`src/rtl/rom_stream_reader.sv`:
```
// Sequencer for a synchronous lookup ROM: issues reads, absorbs the one-cycle
// read latency and streams the words out through a 4-entry FIFO with valid/ready/last.
module rom_stream_reader #(
    parameter int DATA_WIDTH = 9,
    parameter int ADDR_WIDTH = 3,
    parameter int DEPTH      = 5,
    parameter int CNT_WIDTH  = 8
) (
    input  logic                  clk,
    input  logic                  rst,
    input  logic                  start,
    input  logic [ADDR_WIDTH-1:0] start_addr,
    input  logic [CNT_WIDTH-1:0]  count,
    output logic                  busy,
    output logic                  done,
    output logic                  err,
    output logic                  rom_rd_en,
    output logic [ADDR_WIDTH-1:0] rom_addr,
    input  logic [DATA_WIDTH-1:0] rom_data,
    output logic [DATA_WIDTH-1:0] out_data,
    output logic                  out_valid,
    input  logic                  out_ready,
    output logic                  out_last
);

    typedef enum logic [1:0] {IDLE, READ, DRAIN, DONE} state_t;

    localparam logic [ADDR_WIDTH-1:0] LAST_ADDR = ADDR_WIDTH'(DEPTH - 1);

    state_t                state_q;
    logic                  busy_q, done_q, err_q;
    logic                  rom_rd_en_q;
    logic [ADDR_WIDTH-1:0] rom_addr_q;
    logic                  issue_last_q;
    logic                  ret_valid_q, ret_last_q;
    logic [ADDR_WIDTH-1:0] addr_q;
    logic [CNT_WIDTH-1:0]  remaining_q;

    logic [DATA_WIDTH-1:0] fifo_data_q [4];
    logic                  fifo_last_q [4];
    logic [1:0]            wr_ptr_q, rd_ptr_q;
    logic [2:0]            occ_q;

    logic                  push, pop, start_ok;
    logic [2:0]            occ_d;
    logic                  issue_d, issue_last_d;
    logic [ADDR_WIDTH-1:0] issue_addr_d, addr_d;
    logic [CNT_WIDTH-1:0]  issue_rem_d;

    // Reads are only issued if the FIFO can still hold them once everything
    // already in flight has landed, so the FIFO never overflows.
    always_comb begin
        push         = ret_valid_q;
        pop          = (occ_q != 3'd0) && out_ready;
        occ_d        = occ_q + {2'b00, push} - {2'b00, pop};
        start_ok     = (state_q == IDLE) && start && (start_addr <= LAST_ADDR) && (count != '0);
        issue_d      = start_ok || ((state_q == READ) && ((occ_d + {2'b00, rom_rd_en_q}) < 3'd4));
        issue_addr_d = start_ok ? start_addr : addr_q;
        issue_rem_d  = start_ok ? count : remaining_q;
        issue_last_d = (issue_rem_d == CNT_WIDTH'(1));
        addr_d       = (issue_addr_d == LAST_ADDR) ? '0 : issue_addr_d + 1'b1;
    end

    always_ff @(posedge clk) begin
        if (rst) begin
            state_q      <= IDLE;
            busy_q       <= 1'b0;
            done_q       <= 1'b0;
            err_q        <= 1'b0;
            rom_rd_en_q  <= 1'b0;
            rom_addr_q   <= '0;
            issue_last_q <= 1'b0;
            ret_valid_q  <= 1'b0;
            ret_last_q   <= 1'b0;
            addr_q       <= '0;
            remaining_q  <= '0;
            wr_ptr_q     <= '0;
            rd_ptr_q     <= '0;
            occ_q        <= '0;
        end else begin
            done_q       <= 1'b0;
            err_q        <= 1'b0;
            rom_rd_en_q  <= issue_d;
            issue_last_q <= issue_d && issue_last_d;
            ret_valid_q  <= rom_rd_en_q;
            ret_last_q   <= issue_last_q;
            occ_q        <= occ_d;
            if (push) wr_ptr_q <= wr_ptr_q + 2'd1;
            if (pop)  rd_ptr_q <= rd_ptr_q + 2'd1;
            if (issue_d) begin
                rom_addr_q  <= issue_addr_d;
                addr_q      <= addr_d;
                remaining_q <= issue_rem_d - 1'b1;
            end

            case (state_q)
                IDLE: begin
                    if (start) begin
                        if (start_addr > LAST_ADDR) begin
                            err_q <= 1'b1;
                        end else if (count == '0) begin
                            state_q <= DONE;
                            done_q  <= 1'b1;
                            busy_q  <= 1'b1;
                        end else begin
                            state_q <= issue_last_d ? DRAIN : READ;
                            busy_q  <= 1'b1;
                        end
                    end
                end
                READ: begin
                    if (issue_d && issue_last_d) state_q <= DRAIN;
                end
                DRAIN: begin
                    if (!rom_rd_en_q && !ret_valid_q && (occ_d == 3'd0)) begin
                        state_q <= DONE;
                        done_q  <= 1'b1;
                    end
                end
                DONE: begin
                    state_q <= IDLE;
                    busy_q  <= 1'b0;
                end
                default: state_q <= IDLE;
            endcase
        end
    end

    // NOTE: FIFO storage has no reset; empty entries are never visible because
    // out_data is forced to 0 while the FIFO is empty.
    always_ff @(posedge clk) begin
        if (push) begin
            fifo_data_q[wr_ptr_q] <= rom_data;
            fifo_last_q[wr_ptr_q] <= ret_last_q;
        end
    end

    assign busy      = busy_q;
    assign done      = done_q;
    assign err       = err_q;
    assign rom_rd_en = rom_rd_en_q;
    assign rom_addr  = rom_addr_q;
    assign out_valid = (occ_q != 3'd0);
    assign out_data  = out_valid ? fifo_data_q[rd_ptr_q] : '0;
    assign out_last  = out_valid && fifo_last_q[rd_ptr_q];

endmodule

```
`config.mk`:
```
export PLATFORM = asap7
export DESIGN_NAME = rom_stream_reader
export DESIGN_NICKNAME = d
export VERILOG_FILES = /design/src/rtl/rom_stream_reader.sv
export SDC_FILE = /design/constraint.sdc
export NUM_CORES = 1
export LEC_CHECK = 0
export BUFFER_PORTS_ARGS = -buffer_cell BUFx2_ASAP7_75t_R
export CAP_MARGIN = 20
export CORE_MARGIN = 1.2
export CORE_UTILIZATION = 59
export CORNER = TC
export CTS_CLUSTER_DIAMETER = 8
export CTS_CLUSTER_SIZE = 25
export DETAILED_ROUTE_END_ITERATION = 12
export HOLD_SLACK_MARGIN = 8.0
export MAX_ROUTING_LAYER = M5
export PLACE_DENSITY = 0.81
export SYNTH_ARGS = -nofsm -noshare
export SYNTH_HDL_FRONTEND = slang
export SYNTH_SLANG_ARGS = --single-unit
```
`constraint.sdc`:
```
# times in ps, capacitances in fF
create_clock -name clk -period 540 [get_ports clk]
set_clock_uncertainty 20 [all_clocks]
set_input_delay 54 -clock clk [delete_from_list [all_inputs] [get_ports clk]]
set_output_delay 54 -clock clk [all_outputs]
set_load 1 [all_outputs]
```
==> flow_results.xml, run 1 <==
<?xml version="1.0" encoding="UTF-8"?>
<metrics>
  <group name="status">
    <metric name="status" unit="">finished, final reports clean</metric>
  </group>
  <group name="synthesis">
    <metric name="synth.yosys.seq_area_share" unit="%">38.2</metric>
    <metric name="dominant_combinational_cell_family_by_area_after_synthesis" unit="">simple AND/OR/NAND/NOR gates</metric>
    <metric name="cell_count_after_synthesis" unit="">431</metric>
    <metric name="yosys_register_bits" unit="">72</metric>
    <metric name="yosys.cell_types.count" unit="">36</metric>
    <metric name="synth-warning-count" unit="">1</metric>
    <metric name="synth_compound_area_share" unit="%">23.2</metric>
    <metric name="syn-cell-area" unit="um2">54.9</metric>
    <metric name="synth_xor_area_share" unit="%">5.90</metric>
    <metric name="synth_simple_gate_area_share" unit="%">24.5</metric>
    <metric name="most_numerous_cell_in_the_yosys_netlist" unit="">DFFHQNx1_ASAP7_75t_R</metric>
    <metric name="top_cell_types_by_occurrence_after_synthesis" unit="">DFFHQNx1_ASAP7_75t_R, INVx1_ASAP7_75t_R, NAND2x1_ASAP7_75t_R</metric>
    <metric name="synth-main-ff-cell" unit="">DFFHQNx1_ASAP7_75t_R</metric>
    <metric name="yosys.area.top_type_share" unit="%">38.2</metric>
    <metric name="post_synth_fa_ha_maj_area_fraction" unit="%">0.372</metric>
    <metric name="synth.largest_area_cell" unit="">DFFHQNx1_ASAP7_75t_R</metric>
    <metric name="synthesis.nets" unit="">456</metric>
    <metric name="synth_top_cells_by_area" unit="">DFFHQNx1_ASAP7_75t_R, NAND2x1_ASAP7_75t_R, OA211x2_ASAP7_75t_R</metric>
    <metric name="postSynthAreaPerCell" unit="um2">0.127</metric>
    <metric name="asyncSetResetFlopFracSynth" unit="%">0</metric>
  </group>
  <group name="floorplanning">
    <metric name="num_rows" unit="">35</metric>
    <metric name="floorplan.initialDensity" unit="%">60.8</metric>
    <metric name="coreArea" unit="um2">90.3</metric>
    <metric name="ioPinCount" unit="">42</metric>
    <metric name="floorplan.die.width" unit="um">12.0</metric>
    <metric name="die_height" unit="um">12.0</metric>
    <metric name="die_area" unit="um2">145</metric>
  </group>
  <group name="cts">
    <metric name="cts_buffer_depth" unit="">2</metric>
    <metric name="cts.sinks" unit="">72</metric>
    <metric name="cts_root_buffer" unit="">BUFx2_ASAP7_75t_R</metric>
    <metric name="clk-insertion-delay-late" unit="ps">65</metric>
    <metric name="cts-buffers-inserted" unit="">9</metric>
    <metric name="path_clk_slew" unit="ps">39</metric>
    <metric name="cts_max_level" unit="">3</metric>
    <metric name="tritoncts" unit="">built</metric>
  </group>
  <group name="timing">
    <metric name="rsz0062_at_grt" unit="">no</metric>
    <metric name="setup_viol_count_final" unit="">0</metric>
    <metric name="fmax" unit="MHz">2180</metric>
    <metric name="tns" unit="ps">0</metric>
    <metric name="timing.slew.headroom" unit="%">41.9</metric>
    <metric name="finalCritPeriodShare" unit="%">84.9</metric>
    <metric name="finalHoldViolCount" unit="">0</metric>
    <metric name="timing.final.crit_period" unit="ps">459</metric>
    <metric name="tightestPinTransition" unit="ps">186</metric>
    <metric name="final_max_slew_viol_count" unit="">0</metric>
  </group>
  <group name="worst_setup_path">
    <metric name="rr_worst_depth" unit="">10</metric>
    <metric name="r2r_slack" unit="ps">81</metric>
    <metric name="worstSetupPathType" unit="">flip-flop to flip-flop</metric>
    <metric name="worst-path-max-fanout" unit="">13</metric>
    <metric name="end_kind" unit="">flip-flop</metric>
    <metric name="arrival_time_of_data_at_the_critical_path_endpoint" unit="ps">489</metric>
    <metric name="worst_r2r_start" unit="">occ_q[1]$_SDFF_PP0_</metric>
    <metric name="critical_path_startpoint_category" unit="">flip-flop</metric>
    <metric name="worst_r2r_endpoint" unit="">addr_q[2]$_SDFFE_PP0P_</metric>
    <metric name="critical_path_required" unit="ps">570</metric>
  </group>
  <group name="drt">
    <metric name="route.m4.wl" unit="um">61</metric>
    <metric name="vias" unit="">3746</metric>
    <metric name="via_per_inst" unit="">6.67</metric>
    <metric name="detail_route.first_pass.iterations" unit="">4</metric>
    <metric name="detail_route.wirelength.m2" unit="um">386</metric>
    <metric name="routed_wl" unit="um">935</metric>
    <metric name="drt.antenna.violating_nets" unit="">0</metric>
    <metric name="detailedRoute.firstIterationViolations" unit="">71</metric>
    <metric name="drc" unit="">0</metric>
    <metric name="maxUsedRoutingLayer" unit="">M5</metric>
    <metric name="dr_wl_m3" unit="um">453</metric>
    <metric name="routed_wire_length_per_instance" unit="um">1.66</metric>
  </group>
  <group name="placed_design">
    <metric name="total_instance_count_after_detailed_placement" unit="">521</metric>
    <metric name="replace_congestion" unit="">0.569</metric>
    <metric name="place_area" unit="um2">58.1</metric>
    <metric name="detailed_place_hpwl" unit="um">637</metric>
    <metric name="numPortBuffers" unit="">41</metric>
  </group>
  <group name="power">
    <metric name="p_total" unit="uW">709</metric>
    <metric name="cell_pwr_density" unit="nW/um2">11400</metric>
    <metric name="leakage_power_of_the_design" unit="nW">54.8</metric>
    <metric name="vdd.ir_drop.worst" unit="mV">3.56</metric>
  </group>
  <group name="cells_and_area">
    <metric name="post-route-cell-area" unit="um2">62.1</metric>
    <metric name="design.final.nets" unit="">513</metric>
    <metric name="area_growth_syn_to_layout" unit="%">13.1</metric>
    <metric name="drive_gt1_share" unit="%">40.2</metric>
    <metric name="antenna-diode-count" unit="">0</metric>
    <metric name="post_layout_nonfiller_instances" unit="">562</metric>
    <metric name="fillCellCount" unit="">503</metric>
  </group>
  <group name="min_path">
    <metric name="hold_path_class" unit="">input pin to flip-flop</metric>
    <metric name="hold_path_startpoint" unit="">rom_data[5]</metric>
    <metric name="number_of_stages_on_the_worst_hold_path" unit="">4</metric>
    <metric name="whs_endpoint" unit="">fifo_data_q[2][5]$_DFFE_PP_</metric>
  </group>
  <group name="global_route">
    <metric name="grt_start_max_net_pins" unit="">41</metric>
    <metric name="grt_remaining_overflow" unit="">0</metric>
    <metric name="first_global_vias" unit="">3516</metric>
    <metric name="grt_util_all_layers" unit="%">10.5</metric>
    <metric name="global_route_wire_length_before_repair" unit="um">1580</metric>
  </group>
  <group name="flow_run">
    <metric name="cap_viol_max_count" unit="">0</metric>
  </group>
</metrics>
==> worst max path at each step <==
stage | cells after the start | from | slack [ps] | end
floorplan | 11 | occ_q[1]$_SDFF_PP0_ | 106 | remaining_q[0]$_SDFFE_PP0P_
global placement | 10 | occ_q[1]$_SDFF_PP0_ | 97 | addr_q[2]$_SDFFE_PP0P_
detailed placement | 10 | occ_q[1]$_SDFF_PP0_ | 90 | addr_q[2]$_SDFFE_PP0P_
CTS | 10 | occ_q[1]$_SDFF_PP0_ | 83 | addr_q[2]$_SDFFE_PP0P_
global route | 10 | occ_q[1]$_SDFF_PP0_ | 66 | addr_q[2]$_SDFFE_PP0P_
finish | 10 | occ_q[1]$_SDFF_PP0_ | 81 | addr_q[2]$_SDFFE_PP0P_
==> layout by cell type, fill, tap and decap left out, types with 2 or more instances in the layout <==
master                 n
BUFx24_ASAP7_75t_R     2
AO21x1_ASAP7_75t_R    40
AND3x1_ASAP7_75t_R    12
BUFx3_ASAP7_75t_R      2
OA21x2_ASAP7_75t_R    33
XNOR2x1_ASAP7_75t_R    2
BUFx2_ASAP7_75t_R     76
AND4x1_ASAP7_75t_R     4
OR5x1_ASAP7_75t_R      2
OA211x2_ASAP7_75t_R   34
OR4x1_ASAP7_75t_R      4
INVx1_ASAP7_75t_R     50
AOI211x1_ASAP7_75t_R   3
NAND3x1_ASAP7_75t_R    4
OR5x2_ASAP7_75t_R      3
NOR2x1_ASAP7_75t_R    40
XOR2x2_ASAP7_75t_R     5
DFFHQNx1_ASAP7_75t_R  72
OR3x1_ASAP7_75t_R      3
AND2x2_ASAP7_75t_R    15
BUFx4f_ASAP7_75t_R     2
AND5x1_ASAP7_75t_R     3
NAND2x1_ASAP7_75t_R   46
XNOR2x2_ASAP7_75t_R   13
AOI21x1_ASAP7_75t_R    4
OR2x2_ASAP7_75t_R      5
==> sequential cells by signal, summed over array words and instances, names as in the netlist, named ones only <==
name and cells:
addr_q 3, busy 1, done 1, err 1, fifo_data_q 36, fifo_last_q 4
issue_last_q 1, occ_q 3, push 1, rd_ptr_q 2, remaining_q 8, ret_last_q 1
rom_addr 3, rom_rd_en 1, state_q 2, wr_ptr_q 2
==> cell families (layout without fill, tap and decap cells) <==
group           after synthesis  count (layout)
buf+inv                      74             135
fa+ha+maj                     1               1
xor+xnor                     20              20
simple gates                144             144
compound gates              120             120
flops                        72              72
==> routing by layer <==
layer | up-vias | GRT usage, %
M7 | - | -
M6 | 0 | -
M5 | 0 | 2.82
M4 | 39 | 2.08
M3 | 162 | 15.8
M2 | 1988 | 18.6
M1 | 1557 | -
==> power by group <==
part / internal [mW] / switching [mW]
combinational: 0.175 / 0.132
clock: 0.0690 / 0.0579
sequential: 0.233 / 0.0420
==> stage by stage <==
stage | util, % | hold WS [ps] | setup slack [ps]
floorplan | - | 28.8 | 106
global placement | 64.3 | 30.0 | 97.5
detailed placement | 64.3 | 30.2 | 90.2
CTS | 68.7 | 18.8 | 82.7
global route | 68.7 | 15.7 | 65.6
finish | 68.7 | 20.5 | 81.4
==> final cells by class <==
class                      count  area, um2  share of cell area [%]
timing repair buffer          69       5.06                    8.15
clock buffer                  14       1.97                    3.17
multi-input combinational    285       29.6                    47.7
clock inverter                 1      0.117                   0.188
tap                           70       2.04                    3.29
sequential                    72       21.0                    33.8
inverter                      51       2.26                    3.64
==> what timing repair did <==
action,CTS,global route
endpoints found under the hold margin,46,0
hold buffers,26,0
gates resized for setup,0,0
setup buffers,0,0
==> critical path: stages, from the launching register on <==
cell	delay (ps)
DFFHQNx1_ASAP7_75t_R	85
NAND3x1_ASAP7_75t_R	33
AND2x2_ASAP7_75t_R	32
NAND2x1_ASAP7_75t_R	15
FAx1_ASAP7_75t_R	29
XNOR2x2_ASAP7_75t_R	42
XNOR2x2_ASAP7_75t_R	32
XOR2x2_ASAP7_75t_R	38
AO21x2_ASAP7_75t_R	47
OA211x2_ASAP7_75t_R	51
AOI211x1_ASAP7_75t_R	15
Power figures use the tool's default switching activity.
==> run 2, diff against run 1 <==
==> constraint.sdc (replaced) <==
# times in ps, capacitances in fF
create_clock -name clk -period 440 [get_ports clk]
set_clock_uncertainty 20 [all_clocks]
set_input_delay 44 -clock clk [delete_from_list [all_inputs] [get_ports clk]]
set_output_delay 44 -clock clk [all_outputs]
set_load 1 [all_outputs]
==> run 2 against run 1 <==
Effect of this change:
- clock power about the same
- global-route usage down 0.072 points
- die area unchanged
- setup slack worse by 62 ps
- critical path depth unchanged
- sequential cell count unchanged
- final cell count up 3.2%
- sequential power up 21%
- combinational power up 27%
- largest cell class unchanged
- highest routed layer unchanged
==> flow_results.xml, run 2 (synthesis results as in run 1) <==
<?xml version="1.0" encoding="UTF-8"?>
<metrics>
  <group name="cts">
    <metric name="path_clk_slew" unit="ps">38</metric>
    <metric name="tritoncts" unit="">built</metric>
    <metric name="clk-insertion-delay-late" unit="ps">65</metric>
    <metric name="cts.sinks" unit="">72</metric>
    <metric name="cts_root_buffer" unit="">BUFx2_ASAP7_75t_R</metric>
    <metric name="cts-buffers-inserted" unit="">9</metric>
    <metric name="cts_buffer_depth" unit="">2</metric>
    <metric name="cts_max_level" unit="">3</metric>
    <metric name="post_cts_resized" unit="">0</metric>
  </group>
  <group name="cells_and_area">
    <metric name="regMostFlops" unit="">fifo_data_q</metric>
    <metric name="post-route-cell-area" unit="um2">63.1</metric>
    <metric name="antenna-diode-count" unit="">0</metric>
    <metric name="post_layout_nonfiller_instances" unit="">580</metric>
    <metric name="reg_top3" unit="">fifo_data_q (36), remaining_q (8), fifo_last_q (4)</metric>
    <metric name="design.final.nets" unit="">530</metric>
    <metric name="fillCellCount" unit="">462</metric>
    <metric name="area_growth_syn_to_layout" unit="%">15.0</metric>
    <metric name="final_common_cell" unit="">BUFx2_ASAP7_75t_R</metric>
    <metric name="utilization" unit="%">69.9</metric>
    <metric name="layout_common_cells" unit="">BUFx2_ASAP7_75t_R, DFFHQNx1_ASAP7_75t_R, INVx1_ASAP7_75t_R, NAND2x1_ASAP7_75t_R</metric>
    <metric name="largest_register_ffs" unit="">36</metric>
    <metric name="drive_gt1_share" unit="%">42.4</metric>
  </group>
  <group name="drt">
    <metric name="dr_wl_m3" unit="um">453</metric>
    <metric name="via_per_inst" unit="">6.71</metric>
    <metric name="drc" unit="">0</metric>
    <metric name="routed_wl" unit="um">950</metric>
    <metric name="detail_route.first_pass.iterations" unit="">3</metric>
    <metric name="route.m4.wl" unit="um">64</metric>
    <metric name="detail_route.wirelength.m2" unit="um">396</metric>
    <metric name="drt.antenna.violating_nets" unit="">0</metric>
    <metric name="vias" unit="">3892</metric>
    <metric name="routed_wire_length_per_instance" unit="um">1.64</metric>
    <metric name="detailedRoute.firstIterationViolations" unit="">102</metric>
  </group>
  <group name="worst_setup_path">
    <metric name="worst-path-max-fanout" unit="">13</metric>
    <metric name="arrival_time_of_data_at_the_critical_path_endpoint" unit="ps">448</metric>
    <metric name="end_kind" unit="">flip-flop</metric>
    <metric name="crit_path_top_delay_cell" unit="">DFFHQNx1_ASAP7_75t_R</metric>
    <metric name="crit_family" unit="">compound AO/OA/AOI/OAI gates</metric>
    <metric name="critical-path-top-cell-by-count" unit="">XNOR2x2_ASAP7_75t_R</metric>
    <metric name="critPathBufInv" unit="">0</metric>
    <metric name="slowest_stage_delay_cp" unit="ps">63</metric>
    <metric name="timing.critical_path.cells" unit="">NAND3x1 &gt; AND2x2 &gt; NAND2x1 &gt; FAx1 &gt; XNOR2x2 &gt; XNOR2x2 &gt; XOR2x2 &gt; AO21x2 &gt; OA211x2 &gt; AOI211x1</metric>
    <metric name="critical_path_startpoint_category" unit="">flip-flop</metric>
    <metric name="r2r_slack" unit="ps">19</metric>
    <metric name="critical_path_required" unit="ps">467</metric>
    <metric name="worstSetupPathType" unit="">flip-flop to flip-flop</metric>
  </group>
  <group name="timing">
    <metric name="timing.slew.headroom" unit="%">41.3</metric>
    <metric name="tightestPinTransition" unit="ps">188</metric>
    <metric name="rsz0062_at_grt" unit="">no</metric>
    <metric name="fmax" unit="MHz">2380</metric>
    <metric name="finalHoldViolCount" unit="">0</metric>
    <metric name="setup_viol_count_final" unit="">0</metric>
    <metric name="finalCritPeriodShare" unit="%">95.6</metric>
    <metric name="tns" unit="ps">0</metric>
    <metric name="final_max_slew_viol_count" unit="">0</metric>
    <metric name="timing.final.crit_period" unit="ps">421</metric>
  </group>
  <group name="status">
    <metric name="status" unit="">finished, final reports clean</metric>
  </group>
  <group name="power">
    <metric name="leakage_power_of_the_design" unit="nW">55.6</metric>
    <metric name="vdd.ir_drop.worst" unit="mV">4.75</metric>
    <metric name="cell_pwr_density" unit="nW/um2">13400</metric>
    <metric name="p_total" unit="uW">846</metric>
  </group>
  <group name="floorplanning">
    <metric name="floorplan.die.width" unit="um">12.0</metric>
    <metric name="die_height" unit="um">12.0</metric>
    <metric name="die_area" unit="um2">145</metric>
    <metric name="coreArea" unit="um2">90.3</metric>
    <metric name="ioPinCount" unit="">42</metric>
    <metric name="floorplan.initialDensity" unit="%">60.8</metric>
    <metric name="num_rows" unit="">35</metric>
  </group>
  <group name="min_path">
    <metric name="hold_path_class" unit="">input pin to flip-flop</metric>
  </group>
  <group name="placed_design">
    <metric name="numPortBuffers" unit="">41</metric>
    <metric name="place_area" unit="um2">58.5</metric>
    <metric name="detailed_place_hpwl" unit="um">649</metric>
    <metric name="total_instance_count_after_detailed_placement" unit="">526</metric>
    <metric name="replace_congestion" unit="">0.558</metric>
  </group>
  <group name="global_route">
    <metric name="global_route_wire_length_before_repair" unit="um">1580</metric>
    <metric name="grt_util_all_layers" unit="%">10.4</metric>
    <metric name="grt_start_max_net_pins" unit="">41</metric>
    <metric name="first_global_vias" unit="">3597</metric>
    <metric name="grt_remaining_overflow" unit="">0</metric>
  </group>
  <group name="flow_run">
    <metric name="cap_viol_max_count" unit="">0</metric>
  </group>
</metrics>
run 2: changes by cell type in the layout (fill, tap and decap cells not counted), sizes merged:
cell | before | now
CKINVDC | 0 | 1
BUF | 83 | 97
INV | 52 | 55
run 2: layer usage:
metal / vias to the layer above / GRT usage, % / share of wire, %
M6: 0 / - / 0
M1: 1593 / - / -
M2: 2097 / 18.8 / 42
M3: 165 / 15.6 / 48
M4: 37 / 2.19 / 6.7
M5: 0 / 2.45 / 3.8
M7: - / - / 0
run 2: report_power, final:
group	leakage [nW]	internal, mW	switching, mW
Sequential	16.1	0.286	0.0455
Combinational	37.6	0.221	0.168
Clock	1.90	0.0511	0.0743
Total	55.6	0.558	0.288
run 2: what timing repair did:
| item | 4_1_cts | 5_1_grt |
|---|---|---|
| setup endpoints to repair | 0 | 2 |
| setup buffers | 0 | 1 |
| endpoints found under the hold margin | 47 | 34 |
| hold buffers | 27 | 10 |
run 2: worst min-delay path, delay by kind of cell:
| kind | cells | cell delay, ps |
|---|---|---|
| AO/OA/AOI/OAI | 2 | 25 |
| XOR/XNOR | 1 | 24 |
| buffers and inverters | 1 | 22 |
run 2: path summary, 6_finish.rpt:
check                                 to  cells past startpoint                     from
max          remaining_q[0]$_SDFFE_PP0P_                     10      occ_q[2]$_SDFF_PP0_
min          remaining_q[4]$_SDFFE_PP0P_                      4                 count[4]
max reg2reg  remaining_q[0]$_SDFFE_PP0P_                     10      occ_q[2]$_SDFF_PP0_
min reg2reg        ret_last_q$_SDFF_PP0_                      1  issue_last_q$_SDFF_PP0_
run 2: area by class of cell:
type                    count  area (um2)  area share (%)
clock inverters             5       0.642            1.02
repair buffers             86        6.39            10.1
inverters                  51        2.26            3.58
multi-input cells         285        29.6            46.9
flip-flops and latches     72        21.0            33.3
clock buffers              11        1.17            1.85
well taps                  70        2.04            3.23
run 2: stage by stage:
step	worst slack [ps]	hold slack, ps
floorplan	6.14	28.8
global placement	24.8	29.4
detailed placement	19.6	30.3
CTS	12.9	8.13
global route	6.82	10.0
finish	19.4	12.8
==> run 3, diff against run 2 <==
--- a/config.mk
+++ b/config.mk
@@ -7,15 +7,18 @@
 export LEC_CHECK = 0
 export BUFFER_PORTS_ARGS = -buffer_cell BUFx2_ASAP7_75t_R
 export CAP_MARGIN = 20
+export CELL_PAD_IN_SITES_DETAIL_PLACEMENT = 0
+export CELL_PAD_IN_SITES_GLOBAL_PLACEMENT = 2
 export CORE_MARGIN = 1.2
-export CORE_UTILIZATION = 59
+export CORE_UTILIZATION = 39
 export CORNER = TC
 export CTS_CLUSTER_DIAMETER = 8
 export CTS_CLUSTER_SIZE = 25
 export DETAILED_ROUTE_END_ITERATION = 12
 export HOLD_SLACK_MARGIN = 8.0
 export MAX_ROUTING_LAYER = M5
-export PLACE_DENSITY = 0.81
+export PLACE_DENSITY_LB_ADDON = 0.1
+export SETUP_SLACK_MARGIN = 20.0
 export SYNTH_ARGS = -nofsm -noshare
 export SYNTH_HDL_FRONTEND = slang
 export SYNTH_SLANG_ARGS = --single-unit
==> run 3 against run 2 <==
Effect of this change:
- largest cell class unchanged
- combinational power rose by 3%
- clock-buffer cell count up 5
- worst hold slack better by 3.2 ps
- maximum frequency increased by 3.2%
- utilization shrank 23 points
- clock power is 24% higher
- die area up 40%
- sequential share of layout area decreased by 0.27 points
- critical path depth increased by 1
==> flow_results.xml, run 3 (synthesis results as in run 1) <==
<?xml version="1.0" encoding="UTF-8"?>
<metrics>
  <group name="floorplanning">
    <metric name="die_height" unit="um">14.3</metric>
    <metric name="die_area" unit="um2">203</metric>
    <metric name="floorplan.initialDensity" unit="%">40.2</metric>
    <metric name="coreArea" unit="um2">137</metric>
    <metric name="ioPinCount" unit="">42</metric>
    <metric name="floorplan.die.width" unit="um">14.3</metric>
    <metric name="num_rows" unit="">43</metric>
  </group>
  <group name="worst_setup_path">
    <metric name="worstSetupPathType" unit="">flip-flop to flip-flop</metric>
    <metric name="timing.critical_path.cells" unit="">NAND3x1 &gt; AND2x2 &gt; NAND2x1 &gt; FAx1 &gt; XNOR2x2 &gt; XNOR2x2 &gt; XOR2x2 &gt; AO21x2 &gt; BUFx6f &gt; NAND2x1 &gt; OA211x2</metric>
    <metric name="critical_path_startpoint_category" unit="">flip-flop</metric>
    <metric name="critical_path_required" unit="ps">479</metric>
    <metric name="rr_worst_depth" unit="">11</metric>
    <metric name="arrival_time_of_data_at_the_critical_path_endpoint" unit="ps">446</metric>
    <metric name="crit_family" unit="">XOR/XNOR gates</metric>
    <metric name="worst_r2r_start" unit="">occ_q[2]$_SDFF_PP0_</metric>
    <metric name="slowest_stage_delay_cp" unit="ps">62</metric>
    <metric name="worst_r2r_endpoint" unit="">rom_addr[0]$_SDFFE_PP0P_</metric>
    <metric name="startpoint" unit="">occ_q[2]$_SDFF_PP0_</metric>
    <metric name="end_kind" unit="">flip-flop</metric>
    <metric name="critPathBufInv" unit="">1</metric>
    <metric name="worst-path-max-fanout" unit="">9</metric>
    <metric name="cp_num_cells" unit="">11</metric>
    <metric name="crit_path_top_delay_cell" unit="">DFFHQNx1_ASAP7_75t_R</metric>
    <metric name="r2r_slack" unit="ps">32</metric>
    <metric name="crit_path_end" unit="">rom_addr[0]$_SDFFE_PP0P_</metric>
  </group>
  <group name="power">
    <metric name="p_sw_share" unit="%">31.8</metric>
    <metric name="vdd.ir_drop.worst" unit="mV">3.30</metric>
    <metric name="cell_pwr_density" unit="nW/um2">13900</metric>
    <metric name="switch_pwr" unit="uW">282</metric>
    <metric name="leakage_power_of_the_design" unit="nW">56.6</metric>
    <metric name="cell_internal_pwr" unit="uW">604</metric>
    <metric name="p_total" unit="uW">887</metric>
    <metric name="comb_power_share" unit="%">45.2</metric>
    <metric name="power_frac_seq" unit="%">37.3</metric>
    <metric name="clock_power_share" unit="%">17.5</metric>
  </group>
  <group name="cts">
    <metric name="path_clk_slew" unit="ps">24</metric>
    <metric name="cts_buffer_depth" unit="">2</metric>
    <metric name="tritoncts" unit="">built</metric>
    <metric name="cts_root_buffer" unit="">BUFx4_ASAP7_75t_R</metric>
    <metric name="cts_max_level" unit="">3</metric>
    <metric name="clk-insertion-delay-late" unit="ps">64</metric>
    <metric name="post_cts_resized" unit="">0</metric>
    <metric name="cts-buffers-inserted" unit="">9</metric>
    <metric name="cts.sinks" unit="">72</metric>
  </group>
  <group name="placed_design">
    <metric name="place_area" unit="um2">59.2</metric>
    <metric name="place_ws" unit="ps">18.8</metric>
    <metric name="total_instance_count_after_detailed_placement" unit="">544</metric>
    <metric name="replace_congestion" unit="">0.519</metric>
    <metric name="numPortBuffers" unit="">41</metric>
    <metric name="detailed_place_hpwl" unit="um">721</metric>
  </group>
  <group name="drt">
    <metric name="vias" unit="">3781</metric>
    <metric name="via_per_inst" unit="">6.40</metric>
    <metric name="detailedRoute.firstIterationViolations" unit="">77</metric>
    <metric name="routed_wire_length_per_instance" unit="um">1.78</metric>
    <metric name="route.m4.wl" unit="um">42</metric>
    <metric name="detail_route.first_pass.iterations" unit="">2</metric>
    <metric name="detail_route.wirelength.m2" unit="um">475</metric>
    <metric name="drc" unit="">0</metric>
    <metric name="dr_wl_m3" unit="um">508</metric>
    <metric name="drt.antenna.violating_nets" unit="">0</metric>
    <metric name="routed_wl" unit="um">1050</metric>
  </group>
  <group name="global_route">
    <metric name="grt_most_used_layer" unit="">M2</metric>
    <metric name="first_global_vias" unit="">3622</metric>
    <metric name="m3_usage" unit="%">13.0</metric>
    <metric name="grt_util_all_layers" unit="%">8.53</metric>
    <metric name="grt_start_max_net_pins" unit="">41</metric>
    <metric name="grt_use_m2" unit="%">14.9</metric>
    <metric name="grt_util_m4" unit="%">1.71</metric>
    <metric name="global_route_wire_length_before_repair" unit="um">1730</metric>
    <metric name="grt_remaining_overflow" unit="">0</metric>
  </group>
  <group name="cells_and_area">
    <metric name="design.final.nets" unit="">525</metric>
    <metric name="layout_common_cells" unit="">DFFHQNx1_ASAP7_75t_R, BUFx2_ASAP7_75t_R, INVx1_ASAP7_75t_R, NAND2x1_ASAP7_75t_R</metric>
    <metric name="utilization" unit="%">46.6</metric>
    <metric name="fillCellCount" unit="">766</metric>
    <metric name="reg_top3" unit="">fifo_data_q (36), remaining_q (8), fifo_last_q (4)</metric>
    <metric name="area_growth_syn_to_layout" unit="%">16.0</metric>
    <metric name="post_layout_nonfiller_instances" unit="">591</metric>
    <metric name="final_common_cell" unit="">DFFHQNx1_ASAP7_75t_R</metric>
    <metric name="post-route-cell-area" unit="um2">63.7</metric>
    <metric name="drive_gt1_share" unit="%">42.0</metric>
    <metric name="regMostFlops" unit="">fifo_data_q</metric>
    <metric name="multiInputGateArea" unit="um2">29.6</metric>
    <metric name="antenna-diode-count" unit="">0</metric>
    <metric name="seq_area" unit="um2">21.0</metric>
    <metric name="largest_register_ffs" unit="">36</metric>
  </group>
  <group name="timing">
    <metric name="finalCritPeriodShare" unit="%">92.6</metric>
    <metric name="final_max_slew_viol_count" unit="">0</metric>
    <metric name="setup_viol_count_final" unit="">0</metric>
    <metric name="hold_slack" unit="ps">16.0</metric>
    <metric name="fmax" unit="MHz">2450</metric>
    <metric name="finalWorstSetupSlack" unit="ps">32.5</metric>
    <metric name="timing.slew.headroom" unit="%">39.7</metric>
    <metric name="finalHoldViolCount" unit="">0</metric>
    <metric name="tns" unit="ps">0</metric>
    <metric name="rsz0062_at_grt" unit="">no</metric>
    <metric name="tightestPinTransition" unit="ps">193</metric>
    <metric name="timing.final.crit_period" unit="ps">408</metric>
  </group>
  <group name="flow_run">
    <metric name="cap_viol_max_count" unit="">0</metric>
  </group>
  <group name="status">
    <metric name="status" unit="">finished, final reports clean</metric>
  </group>
  <group name="min_path">
    <metric name="hold_path_class" unit="">input pin to flip-flop</metric>
  </group>
</metrics>
-- run 3: power by group through the flow --
stage	Combinational, mW	Clock, mW	Sequential (mW)
6_report	0.400	0.155	0.331
2_1_floorplan	0.330	0	0.336
5_1_grt	0.422	0.165	0.335
3_3_place_gp	0.388	0	0.341
4_1_cts	0.401	0.159	0.331
3_5_place_dp	0.390	0	0.340
-- run 3: metal layers --
layer,part of all wire (%),up-vias
M1,-,1583
M2,45,2051
M6,0,0
M5,2.6,0
M3,48,119
M4,4.0,28
M7,0,-
-- run 3: worst register-to-register path, stage delays in order, from the launching register on --
cell,delay (ps)
DFFHQNx1_ASAP7_75t_R,62
NAND3x1_ASAP7_75t_R,28
AND2x2_ASAP7_75t_R,29
NAND2x1_ASAP7_75t_R,14
FAx1_ASAP7_75t_R,25
XNOR2x2_ASAP7_75t_R,41
XNOR2x2_ASAP7_75t_R,29
XOR2x2_ASAP7_75t_R,48
AO21x2_ASAP7_75t_R,40
BUFx6f_ASAP7_75t_R,25
NAND2x1_ASAP7_75t_R,8
OA211x2_ASAP7_75t_R,35
-- run 3: how the worst min path moves through the flow --
| stage | endpoint | slack, ps | from | cells past startpoint |
|---|---|---|---|---|
| global route | remaining_q[4]$_SDFFE_PP0P_ | 12 | count[4] | 4 |
| finish | remaining_q[4]$_SDFFE_PP0P_ | 16 | count[4] | 4 |
| floorplan | ret_last_q$_SDFF_PP0_ | 29 | issue_last_q$_SDFF_PP0_ | 1 |
| detailed placement | ret_last_q$_SDFF_PP0_ | 30 | issue_last_q$_SDFF_PP0_ | 1 |
| global placement | ret_last_q$_SDFF_PP0_ | 30 | issue_last_q$_SDFF_PP0_ | 1 |
| CTS | remaining_q[4]$_SDFFE_PP0P_ | 14 | count[4] | 4 |
-- run 3: cell type report --
| class | count | area share, % |
|---|---|---|
| Multi-Input combinational cell | 285 | 46.5 |
| Sequential cell | 72 | 33.0 |
| Timing Repair Buffer | 81 | 9.69 |
| Tap cell | 86 | 3.94 |
| Inverter | 51 | 3.55 |
| Clock buffer | 16 | 3.30 |
-- run 3: repair_timing --
action,CTS,global route
pin swaps,1,1
endpoints found under the setup margin,1,5
hold buffers,26,0
setup buffers,3,2
hold endpoints to repair,46,0
